<file path="src/rtl/ntt_stage_sched.sv">
// ntt_stage_sched: address/strobe scheduler for an in-place radix-2 NTT.
// Issues N/2 butterfly reads per stage. After each stage it waits BF_LAT
// cycles so the stage's write-backs drain before the next stage reads.
// Write strobes and addresses are the read strobes and addresses delayed by BF_LAT.
module ntt_stage_sched #(
  parameter int LOGN   = 8,
  parameter int BF_LAT = 4
) (
  input  logic                     clk,
  input  logic                     rst,
  input  logic                     start,
  output logic                     busy,
  output logic                     done,
  output logic [$clog2(LOGN)-1:0]  stage,
  output logic                     rd_en,
  output logic [LOGN-1:0]          rd_addr_a,
  output logic [LOGN-1:0]          rd_addr_b,
  output logic [LOGN-1:0]          tw_addr,
  output logic                     wr_en,
  output logic [LOGN-1:0]          wr_addr_a,
  output logic [LOGN-1:0]          wr_addr_b
);

  localparam int SW = $clog2(LOGN);
  localparam int JW = LOGN - 1;
  localparam int CW = $clog2(BF_LAT + 1);

  localparam logic [1:0] S_IDLE  = 2'd0;
  localparam logic [1:0] S_ISSUE = 2'd1;
  localparam logic [1:0] S_WAIT  = 2'd2;
  localparam logic [1:0] S_DONE  = 2'd3;

  logic [1:0]      state;
  logic [JW-1:0]   j;
  logic [CW-1:0]   cnt;

  logic [SW-1:0]   ld_stage;
  logic [JW-1:0]   ld_j;
  logic [SW-1:0]   p;
  logic [LOGN-1:0] jx;
  logic [LOGN-1:0] lo_mask;
  logic [LOGN-1:0] nxt_a;
  logic [LOGN-1:0] nxt_b;
  logic [LOGN-1:0] nxt_tw;

  logic [BF_LAT-1:0] en_pipe;
  logic [LOGN-1:0]   a_pipe [BF_LAT];
  logic [LOGN-1:0]   b_pipe [BF_LAT];

  // Addresses for the pair that will be issued in the next cycle. They are
  // computed ahead so that rd_addr_*, tw_addr and rd_en come straight from flops.
  always_comb begin
    ld_stage = '0;
    ld_j     = '0;
    case (state)
      S_ISSUE: begin
        ld_stage = stage;
        ld_j     = j + JW'(1);
      end
      S_WAIT: begin
        ld_stage = stage + SW'(1);
        ld_j     = '0;
      end
      default: begin
        ld_stage = '0;
        ld_j     = '0;
      end
    endcase
    p       = SW'(LOGN - 1) - ld_stage;
    jx      = {1'b0, ld_j};
    lo_mask = ~({LOGN{1'b1}} << p);
    // Open a gap at bit p. Bits of j at or above p move up one place.
    nxt_a   = ((jx & ~lo_mask) << 1) | (jx & lo_mask);
    nxt_b   = nxt_a | (LOGN'(1) << p);
    nxt_tw  = (LOGN'(1) << ld_stage) + (jx >> p);
  end

  // Control FSM: stage/pair sequencing, drain wait and registered status outputs.
  always_ff @(posedge clk or posedge rst) begin
    if (rst) begin
      state     <= S_IDLE;
      stage     <= '0;
      j         <= '0;
      cnt       <= '0;
      busy      <= 1'b0;
      done      <= 1'b0;
      rd_en     <= 1'b0;
      rd_addr_a <= '0;
      rd_addr_b <= '0;
      tw_addr   <= '0;
    end else begin
      case (state)
        S_IDLE: begin
          if (start) begin
            state     <= S_ISSUE;
            stage     <= '0;
            j         <= '0;
            busy      <= 1'b1;
            rd_en     <= 1'b1;
            rd_addr_a <= nxt_a;
            rd_addr_b <= nxt_b;
            tw_addr   <= nxt_tw;
          end
        end
        S_ISSUE: begin
          if (&j) begin
            state <= S_WAIT;
            cnt   <= CW'(BF_LAT - 1);
            rd_en <= 1'b0;
          end else begin
            j         <= j + JW'(1);
            rd_addr_a <= nxt_a;
            rd_addr_b <= nxt_b;
            tw_addr   <= nxt_tw;
          end
        end
        S_WAIT: begin
          if (cnt == '0) begin
            if (stage == SW'(LOGN - 1)) begin
              state <= S_DONE;
              done  <= 1'b1;
            end else begin
              state     <= S_ISSUE;
              stage     <= stage + SW'(1);
              j         <= '0;
              rd_en     <= 1'b1;
              rd_addr_a <= nxt_a;
              rd_addr_b <= nxt_b;
              tw_addr   <= nxt_tw;
            end
          end else begin
            cnt <= cnt - CW'(1);
          end
        end
        default: begin
          state <= S_IDLE;
          done  <= 1'b0;
          busy  <= 1'b0;
        end
      endcase
    end
  end

  // Write strobe delay line. It is cleared by reset so that reads in flight
  // when reset arrives never produce a write-back.
  always_ff @(posedge clk or posedge rst) begin
    if (rst) begin
      en_pipe <= '0;
    end else begin
      en_pipe[0] <= rd_en;
      for (int unsigned i = 1; i < BF_LAT; i++) begin
        en_pipe[i] <= en_pipe[i-1];
      end
    end
  end

  // Write address delay line. It has no reset because addresses are only used while wr_en is set.
  always_ff @(posedge clk) begin
    a_pipe[0] <= rd_addr_a;
    b_pipe[0] <= rd_addr_b;
    for (int unsigned i = 1; i < BF_LAT; i++) begin
      a_pipe[i] <= a_pipe[i-1];
      b_pipe[i] <= b_pipe[i-1];
    end
  end

  assign wr_en     = en_pipe[BF_LAT-1];
  assign wr_addr_a = a_pipe[BF_LAT-1];
  assign wr_addr_b = b_pipe[BF_LAT-1];

endmodule
</file>
<file path="config.mk">
export PLATFORM = ihp-sg13g2
export DESIGN_NAME = ntt_stage_sched
export DESIGN_NICKNAME = d
export VERILOG_FILES = /design/src/rtl/ntt_stage_sched.sv
export SDC_FILE = /design/constraint.sdc
export NUM_CORES = 1
export LEC_CHECK = 0
export BUFFER_PORTS_ARGS = -buffer_cell sg13g2_buf_2
export CAP_MARGIN = 20
export CORE_UTILIZATION = 60
export DETAILED_ROUTE_END_ITERATION = 10
export GPL_TIMING_DRIVEN = 1
export PLACE_DENSITY = 0.84
export SYNTH_ARGS = -nofsm -noshare
export SYNTH_HDL_FRONTEND = slang
export SYNTH_SLANG_ARGS = --single-unit
</file>
<file path="constraint.sdc">
create_clock -name clk -period 2.1 [get_ports clk]
set_clock_uncertainty 0.15 [all_clocks]
set_input_delay 0.105 -clock clk [delete_from_list [all_inputs] [get_ports clk]]
set_output_delay 0.105 -clock clk [all_outputs]
set_load 0.02 [all_outputs]
</file>
; ---- Word level (Yosys, flattened, before mapping)
; Memories as Yosys holds them, arrays and structs flattened.
; Index checks and enable logic that the tools add are counted.
[op_classes]
bitwise_logic = 8
muxes = 43
shift = 4
eq_ne = 10
add_sub_neg = 5
n_reduce_logical = 15
[op_table]
columns = operator, n
row1 = two-way mux 8 bit, 12
row2 = case mux 8 bit (3 select lines), 3
row3 = two-way mux 7 bit, 5
row4 = case mux 7 bit (3 select lines), 1
row5 = case mux 3 bit (2 select lines), 3
row6 = bitwise OR 8 bit, 2
row7 = "left shift 1 x 3 -> 8 bit, first input constant", 2
row8 = two-way mux 3 bit, 5
row9 = "inequality test 2 bit, second input constant", 7
row10 = AND reduction 5 bit, 2
row11 = AND reduction 3 bit, 3
row12 = adder 8 bit, 1
row13 = bitwise AND 7 x 8 -> 8 bit, 1
row14 = two-way mux 2 bit, 4
row15 = inverter 8 bit, 1
row16 = "left shift 8 x 3 -> 8 bit, first input constant", 1
row17 = right shift 7 x 3 -> 8 bit, 1
row18 = "adder 7 x 1 -> 7 bit, second input constant", 1
row19 = bitwise AND 7 bit, 1
row20 = inverter 7 bit, 1
row21 = AND reduction 7 bit, 1
row22 = two-way mux 1 bit, 6
row23 = case mux 2 bit (3 select lines), 1
row24 = case mux 1 bit (2 select lines), 2
row25 = other kinds (15), 18
[totals]
ff_bits = 46
n_memories = 2
elab_cells = 98
input_bits = 3
ram_bits = 64
output_inout_bits = 47
[memory_table]
columns = memory, depth, width, read_ports, rd_clocked_by_memory_dff, write_ports, line
row1 = a_pipe, 4, 8, 4, 0, 4, 47  ; logic [LOGN-1:0] a_pipe [BF_LAT];
row2 = b_pipe, 4, 8, 4, 0, 4, 48  ; logic [LOGN-1:0] b_pipe [BF_LAT];

; ---- Logic depth before layout (Yosys ltp)
; Gate-level depths: netlist of the first run.
[logic_depth]
word_depth = 12
mapped_depth = 10
depth_no_buf = 6

; ---- Worst setup path before layout of the first run
; No wires, ideal clock.
[synth_path]
kind = register to register
start = register j[1]
end = register tw_addr[1]
setup_ns = 0.139
t_required_ns = 1.811
arrival_time_ns = 1.187
period_less_slack_ns = 1.475
n_path_buf = 3
path_stages_with_launch = 9
path_slack_ns = 0.625
cell_sequence = dfrbpq_1 -> and4_1 -> buf_4 -> nand3_1 -> a221oi_1 -> buf_4 -> buf_8 -> nor2_2 -> a221oi_1
[synth_between]
elab_chain_len = 7
word_cells_on_any_way = 12
cone_classes = add/sub (2) / eq/ne (1) / shift (1) / mux (6) / reduce/logical (2)
[synth_rtl]
columns = item, line
row1 = from (decl), 34  ; logic [JW-1:0] j;
row2 = from (signal assigned), 111  ; j <= j + JW'(1);
row3 = adder 7 x 1 -> 7 bit, 58  ; ld_j = j + JW'(1);
row4 = two-way mux 7 bit, 55  ; case (state)
row5 = right shift 7 x 3 -> 8 bit, 75  ; nxt_tw = (LOGN'(1) << ld_stage) + (jx >> p);
row6 = adder 8 bit, 75
row7 = two-way mux 8 bit, 119  ; if (stage == SW'(LOGN - 1)) begin
row8 = two-way mux 8 bit, 118  ; if (cnt == '0) begin
row9 = case mux 8 bit (3 select lines), 92  ; case (state)
row10 = to (signal assigned), 102  ; tw_addr <= nxt_tw;
row11 = to (signal assigned), 114  ; tw_addr <= nxt_tw;
row12 = to (signal assigned), 129  ; tw_addr <= nxt_tw;
row13 = to (decl), 18  ; output logic [LOGN-1:0] tw_addr,
; Several ways; a longest one is shown, not always the timed one. The select of a mux whose other input is x is not followed.
; A chain may end at the register's enable or synchronous reset.

; ---- Worst setup path in the final report of the first run
[layout_path]
start = register j[1]
end = register rd_addr_b[6]
[layout_between]
elab_chain_len = 8
word_cells_on_any_way = 14
cone_classes = add/sub (1) / eq/ne (1) / mux (6) / bitwise (4) / reduce/logical (2)
[layout_rtl]
columns = item, line
row1 = adder 7 x 1 -> 7 bit, 58
row2 = two-way mux 7 bit, 55
row3 = bitwise AND 7 bit / bitwise AND 7 x 8 -> 8 bit (equally long branches), 73  ; nxt_a = ((jx & ~lo_mask) << 1) | (jx & lo_mask);
row4 = bitwise OR 8 bit, 73
row5 = bitwise OR 8 bit, 74  ; nxt_b = nxt_a | (LOGN'(1) << p);
row6 = two-way mux 8 bit, 119
row7 = two-way mux 8 bit, 118
row8 = case mux 8 bit (3 select lines), 92
row9 = to (signal assigned), 101  ; rd_addr_b <= nxt_b;
row10 = to (signal assigned), 113  ; rd_addr_b <= nxt_b;
row11 = to (signal assigned), 128  ; rd_addr_b <= nxt_b;
row12 = to (decl), 17  ; output logic [LOGN-1:0] rd_addr_b,
; Several ways; a longest one is shown, not always the timed one. The select of a mux whose other input is x is not followed.

==> impl_metrics.json, run 1 <==
{
  "startpoint_type": "flop",
  "vdd_ir_drop_max_mv": 6.74,
  "wl_um": 11500,
  "violations": "fanout limit",
  "drive_gt1_frac": 0.140,
  "insertedDiodeCount": 0,
  "detail_route.wl_per_cell_um": 22.9,
  "setup_violations": 0,
  "relSlewSlack": 0.854,
  "cts_tree": "built",
  "core_um2": 12400,
  "die_y_um": 149,
  "clk_pin_slew_ns": 0.04,
  "antenna_found_initial": 0,
  "postRouteAntennaNets": 0,
  "vias": 2877,
  "min-delay-path-class": "reg -> reg",
  "p_per_area_nw_per_um2": 413,
  "syn2layout_area_growth_pct": 17.5,
  "firstDrtPassIters": 4,
  "port_buffers": 49,
  "post-cts-setup-buffers": 0,
  "ys_seq_elements": 110,
  "place_hpwl_um": 9010,
  "tns_ns": 0,
  "cts_hold_buf": 2,
  "grt_first_pass_wirelength_um": 18700,
  "drv_fanout": 1,
  "ff2ff_path_depth": 8,
  "synthSimpleGateAreaFrac": 0.130,
  "dr.first_iter.drc_count": 241,
  "synth_comb_area_leader": "simple AND/OR/NAND/NOR gates",
  "worstPathRequired_ns": 2.16,
  "cp.arrival_ns": 2.04,
  "synth_area_um2": 7730,
  "fmax_mhz": 504,
  "fin_ws_ns": 0.115,
  "num_tap_cells": 0,
  "ioPinCount": 50,
  "hold_violations": 0,
  "nFillCells": 534,
  "grt-ovfl-total": 0,
  "synth_mux_area_frac": 0.0117,
  "nNetsFinal": 504,
  "insertion_delay_ns": 0.34,
  "cp_max_fo": 8,
  "synth_cells": 355,
  "power_mw": 3.75,
  "status": "finished with violations",
  "worstMarginPinSlew_ns": 0.366,
  "dieArea_um2": 22100,
  "worstSetupPathType": "reg -> reg",
  "grt_pass1_vias": 2839,
  "track_usage": 0.0760,
  "yosys_warnings": 1,
  "place_worst_setup_slack_ns": 0.256,
  "initial_core_util": 0.625,
  "p_leak_nw": 262,
  "synth_seq_area_share": 0.697,
  "gp_congestion": 0.448,
  "synth_xor_area_frac": 0.00939,
  "synth_compound_area_frac": 0.109,
  "holdPathStages": 0,
  "synth_cell_types": 33,
  "cts_resized": 0,
  "drc": 0,
  "fin_crit_ns": 1.98,
  "cts_buffers": 17,
  "ys.flop_type": "dfrbpq_1",
  "cts_root_buf": "buf_4",
  "hold_slack_ns": 0.0428,
  "max-cap-violations": 0,
  "syn_avg_cell_area_um2": 21.8,
  "cp-end-kind": "flop",
  "rsz0062_at_grt": "no",
  "die_w_um": 149,
  "cts.htree.levels": 4,
  "rows": 29,
  "finalCritPeriodShare": 0.945,
  "post_drt_via_cell_ratio": 5.74,
  "clock_path_buffers": 2,
  "grt_max_degree": 17,
  "cts.sinks": 110,
  "maxSlewViolCount": 0
}
==> synth_stat cells (2+ instances only) <==
cell        n  area, um^2
xnor2_1     2        29.0
buf_8       3        70.8
or2_1       4        36.3
nor2_1     22         160
nand2b_1    7        63.5
and2_1      8        72.6
buf_1       5        36.3
and4_1      2        29.0
mux2_1      5        90.7
nor3_1     12         109
buf_4       2        29.0
nor2b_1     8        72.6
nand3_1     9        81.6
a221oi_1   10         145
inv_1      19         103
nor4_1      3        32.7
dfrbpq_1  110        5390
o21ai_1    19         172
nand2_1    36         261
a21o_1     15         191
xor2_1      3        43.5
a21oi_1    20         181
buf_2       9        81.6
a22oi_1    13         141
==> path summary, 6_finish.rpt <==
kind	startpoint	to	slack (ns)
worst max register to register	j[1]$_DFFE_PP0P_	rd_addr_b[6]$_DFFE_PP0P_	0.12
max in group asynchronous	rst	j[1]$_DFFE_PP0P_	0.98
min in group asynchronous	rst	rd_addr_a[7]$_DFFE_PP0P_	0.30
worst min-delay path	a_pipe[1][4]$_DFF_P_	a_pipe[2][4]$_DFF_P_	0.04
worst min register to register	a_pipe[1][4]$_DFF_P_	a_pipe[2][4]$_DFF_P_	0.04
worst max-delay path	j[1]$_DFFE_PP0P_	rd_addr_b[6]$_DFFE_PP0P_	0.12
==> flip-flops by register name (all words and copies together), names as in the netlist, 2 cells and up <==
signal / cells
a_pipe: 32
cnt: 3
state: 2
stage: 3
tw_addr: 8
en_pipe: 4
b_pipe: 32
rd_addr_a: 8
rd_addr_b: 8
j: 7
==> worst max-delay path, cell delays in order (launching register included) <==
cell,delay [ns]
dfrbpq_1,0.26
and4_1,0.27
nand3_1,0.18
a221oi_1,0.38
buf_2,0.20
buf_1,0.13
nor3_1,0.07
a21oi_1,0.12
nand2_1,0.09
==> layout make-up <==
class                   count  area (um^2)  area share
clock buffers              17          392      0.0431
clock inverters             2         10.9     0.00120
inverters                  19          103      0.0114
multi-input cells         206         2010       0.222
flip-flops and latches    110         5390       0.593
tie cells                  64          464      0.0511
repair buffers             83          711      0.0783
==> routing by layer <==
layer   wire, um  global-route usage  vias up
Metal1         -                   -     1532
Metal2      6780               0.223     1244
Metal3      4170              0.0959      101
Metal4       525            0.000836        0
Metal5         0                   0        -
==> per-stage QoR <==
stage / cell area, um^2 / std cells / utilization
finish: 9080 / 501 / 0.735
CTS: 9080 / 501 / 0.735
floorplan: 8190 / 418 / -
global route: 9080 / 501 / 0.735
global placement: 8650 / 480 / 0.699
detailed placement: 8650 / 480 / 0.699
==> cells in the final DEF, fill, tap and decap left out, drive strengths merged, types with 8 or more instances in the layout <==
cell type and n:
dfrbpq 110, buf 98, tiehi 64, nand2 37, nor2 23, inv 21, a21oi 21, o21ai 19
a21o 15, a22oi 13, nor3 12, a221oi 10, nand3 9, nor2b 8, and2 8
==> where the power goes <==
part | switching, mW | total [mW] | internal [mW]
Combinational | 0.0265 | 0.0315 | 0.00495
Clock | 0.444 | 1.02 | 0.577
Sequential | 0 | 2.70 | 2.70
Total | 0.471 | 3.75 | 3.28
==> cells by family after synthesis <==
| logic type | count (synthesis) |
|---|---|
| AOI/OAI and AO/OA | 78 |
| xor gates and xnor gates | 5 |
| buffers and inverters | 38 |
| DFF | 110 |
| muxes | 5 |
| other | 1 |
| and+or+nand+nor | 118 |
Note: power is estimated with default switching activity, not from simulation.
==> run 2: changes to the inputs <==
- CORE_UTILIZATION: 60 -> 57
- PLACE_DENSITY: 0.84 -> 0.81
- clock period: 2.1 -> 1.85 ns (I/O delays scaled with it)
==> run 2 against run 1 <==
Effect of this change:
- the flow still finishes with violations (fanout limit)
- power is 14% higher
- first-iteration DRC count is 9.5% lower
- wire length is 1.6% lower
- flip-flop and latch count stayed put
- worst setup slack better by 0.058 ns
- non-clock buffer count is 2 higher
==> impl_metrics.json, run 2 (synthesis results as in run 1) <==
{
  "nNetsFinal": 506,
  "post-cts-setup-buffers": 0,
  "startpoint_type": "flop",
  "vdd_ir_drop_max_mv": 5.20,
  "cts_tree": "built",
  "initial_core_util": 0.587,
  "max-cap-violations": 0,
  "grt_max_degree": 17,
  "die_y_um": 151,
  "status": "finished with violations",
  "grt_pass1_vias": 2900,
  "dr.first_iter.drc_count": 218,
  "worstMarginPinSlew_ns": 0.249,
  "cts.htree.levels": 4,
  "tns_ns": 0,
  "clock_path_buffers": 2,
  "cts.sinks": 110,
  "cts_resized": 0,
  "vias": 2905,
  "detail_route.wl_per_cell_um": 22.4,
  "violations": "fanout limit",
  "fin_crit_ns": 1.68,
  "antenna_found_initial": 0,
  "finalCritPeriodShare": 0.906,
  "fin_ws_ns": 0.174,
  "firstDrtPassIters": 4,
  "layout_common_cells": "dfrbpq_1 (110), tiehi (64), buf_2 (49)",
  "rows": 30,
  "maxSlewViolCount": 0,
  "hold_slack_ns": 0.0403,
  "rsz0062_at_grt": "no",
  "cts_buffers": 17,
  "track_usage": 0.0697,
  "cp-end-kind": "flop",
  "gp_congestion": 0.493,
  "insertion_delay_ns": 0.34,
  "clk_pin_slew_ns": 0.04,
  "dieArea_um2": 22900,
  "cts_hold_buf": 2,
  "min-delay-path-class": "reg -> reg",
  "place_worst_setup_slack_ns": 0.219,
  "fmax_mhz": 597,
  "die_w_um": 151,
  "grt_first_pass_wirelength_um": 18500,
  "post_drt_via_cell_ratio": 5.78,
  "drive_gt1_frac": 0.139,
  "cts_root_buf": "buf_4",
  "worstSetupPathType": "reg -> reg",
  "core_um2": 13200,
  "nFillCells": 573,
  "wl_um": 11300,
  "syn2layout_area_growth_pct": 17.8,
  "reg.largest.list": "a_pipe x32, b_pipe x32",
  "worstPathRequired_ns": 1.90,
  "p_leak_nw": 315,
  "cp_max_fo": 8,
  "insertedDiodeCount": 0,
  "place_hpwl_um": 8800,
  "hold_violations": 0,
  "drc": 0,
  "p_per_area_nw_per_um2": 470,
  "final_common_cell": "dfrbpq_1",
  "cp.arrival_ns": 1.72,
  "drv_fanout": 1,
  "num_tap_cells": 0,
  "port_buffers": 49,
  "setup_violations": 0,
  "postRouteAntennaNets": 0,
  "ioPinCount": 50,
  "relSlewSlack": 0.901,
  "grt-ovfl-total": 0
}
## run 2: critical path, cell delays in order (launching register included)
cell and delay (ns):
dfrbpq_1 0.26, and4_1 0.19, nand3_1 0.16, a221oi_1 0.21, buf_1 0.18, buf_1 0.18, nor2_2 0.06, a221oi_1 0.14
## run 2: path summary, 6_finish.rpt
check	startpoint	endpoint	slack (ns)	cells past startpoint
max in group asynchronous	rst	cnt[0]$_DFFE_PP0P_	0.81	5
hold / removal	a_pipe[1][0]$_DFF_P_	a_pipe[2][0]$_DFF_P_	0.04	0
min in group asynchronous	rst	tw_addr[4]$_DFFE_PP0P_	0.35	3
setup reg to reg	j[1]$_DFFE_PP0P_	tw_addr[1]$_DFFE_PP0P_	0.17	7
hold reg to reg	a_pipe[1][0]$_DFF_P_	a_pipe[2][0]$_DFF_P_	0.04	0
setup / recovery	j[1]$_DFFE_PP0P_	tw_addr[1]$_DFFE_PP0P_	0.17	7
## run 2: stage by stage
stage                     instances  area [um^2]  power [mW]   util
after floorplan                 418         8190        3.12      -
after global placement          482         8670        3.13  0.658
after detailed placement        482         8670        3.13  0.658
after CTS                       503         9100        4.31  0.691
after global routing            503         9100        4.40  0.691
final                           503         9100        4.28  0.691
## run 2: per-layer routing
metal,share of wire,track usage,wire length (um),vias up
Metal5,0.0011,0,12,-
Metal4,0.050,0.00177,569,4
Metal3,0.39,0.0948,4390,117
Metal2,0.56,0.195,6310,1244
Metal1,-,-,-,1540
## run 2: report_power, final
| part | internal (mW) | switching [mW] |
|---|---|---|
| Combinational | 0.00663 | 0.0303 |
| Clock | 0.656 | 0.523 |
| Sequential | 3.06 | 0 |
## run 2: final cells by class
cell class	instances	area (um^2)	area share
Sequential cell	110	5390	0.592
Multi-Input combinational cell	206	2010	0.221
Timing Repair Buffer	85	731	0.0803
Tie cell	64	464	0.0510
Clock buffer	17	392	0.0431
Inverter	19	103	0.0114
Clock inverter	2	10.9	0.00120
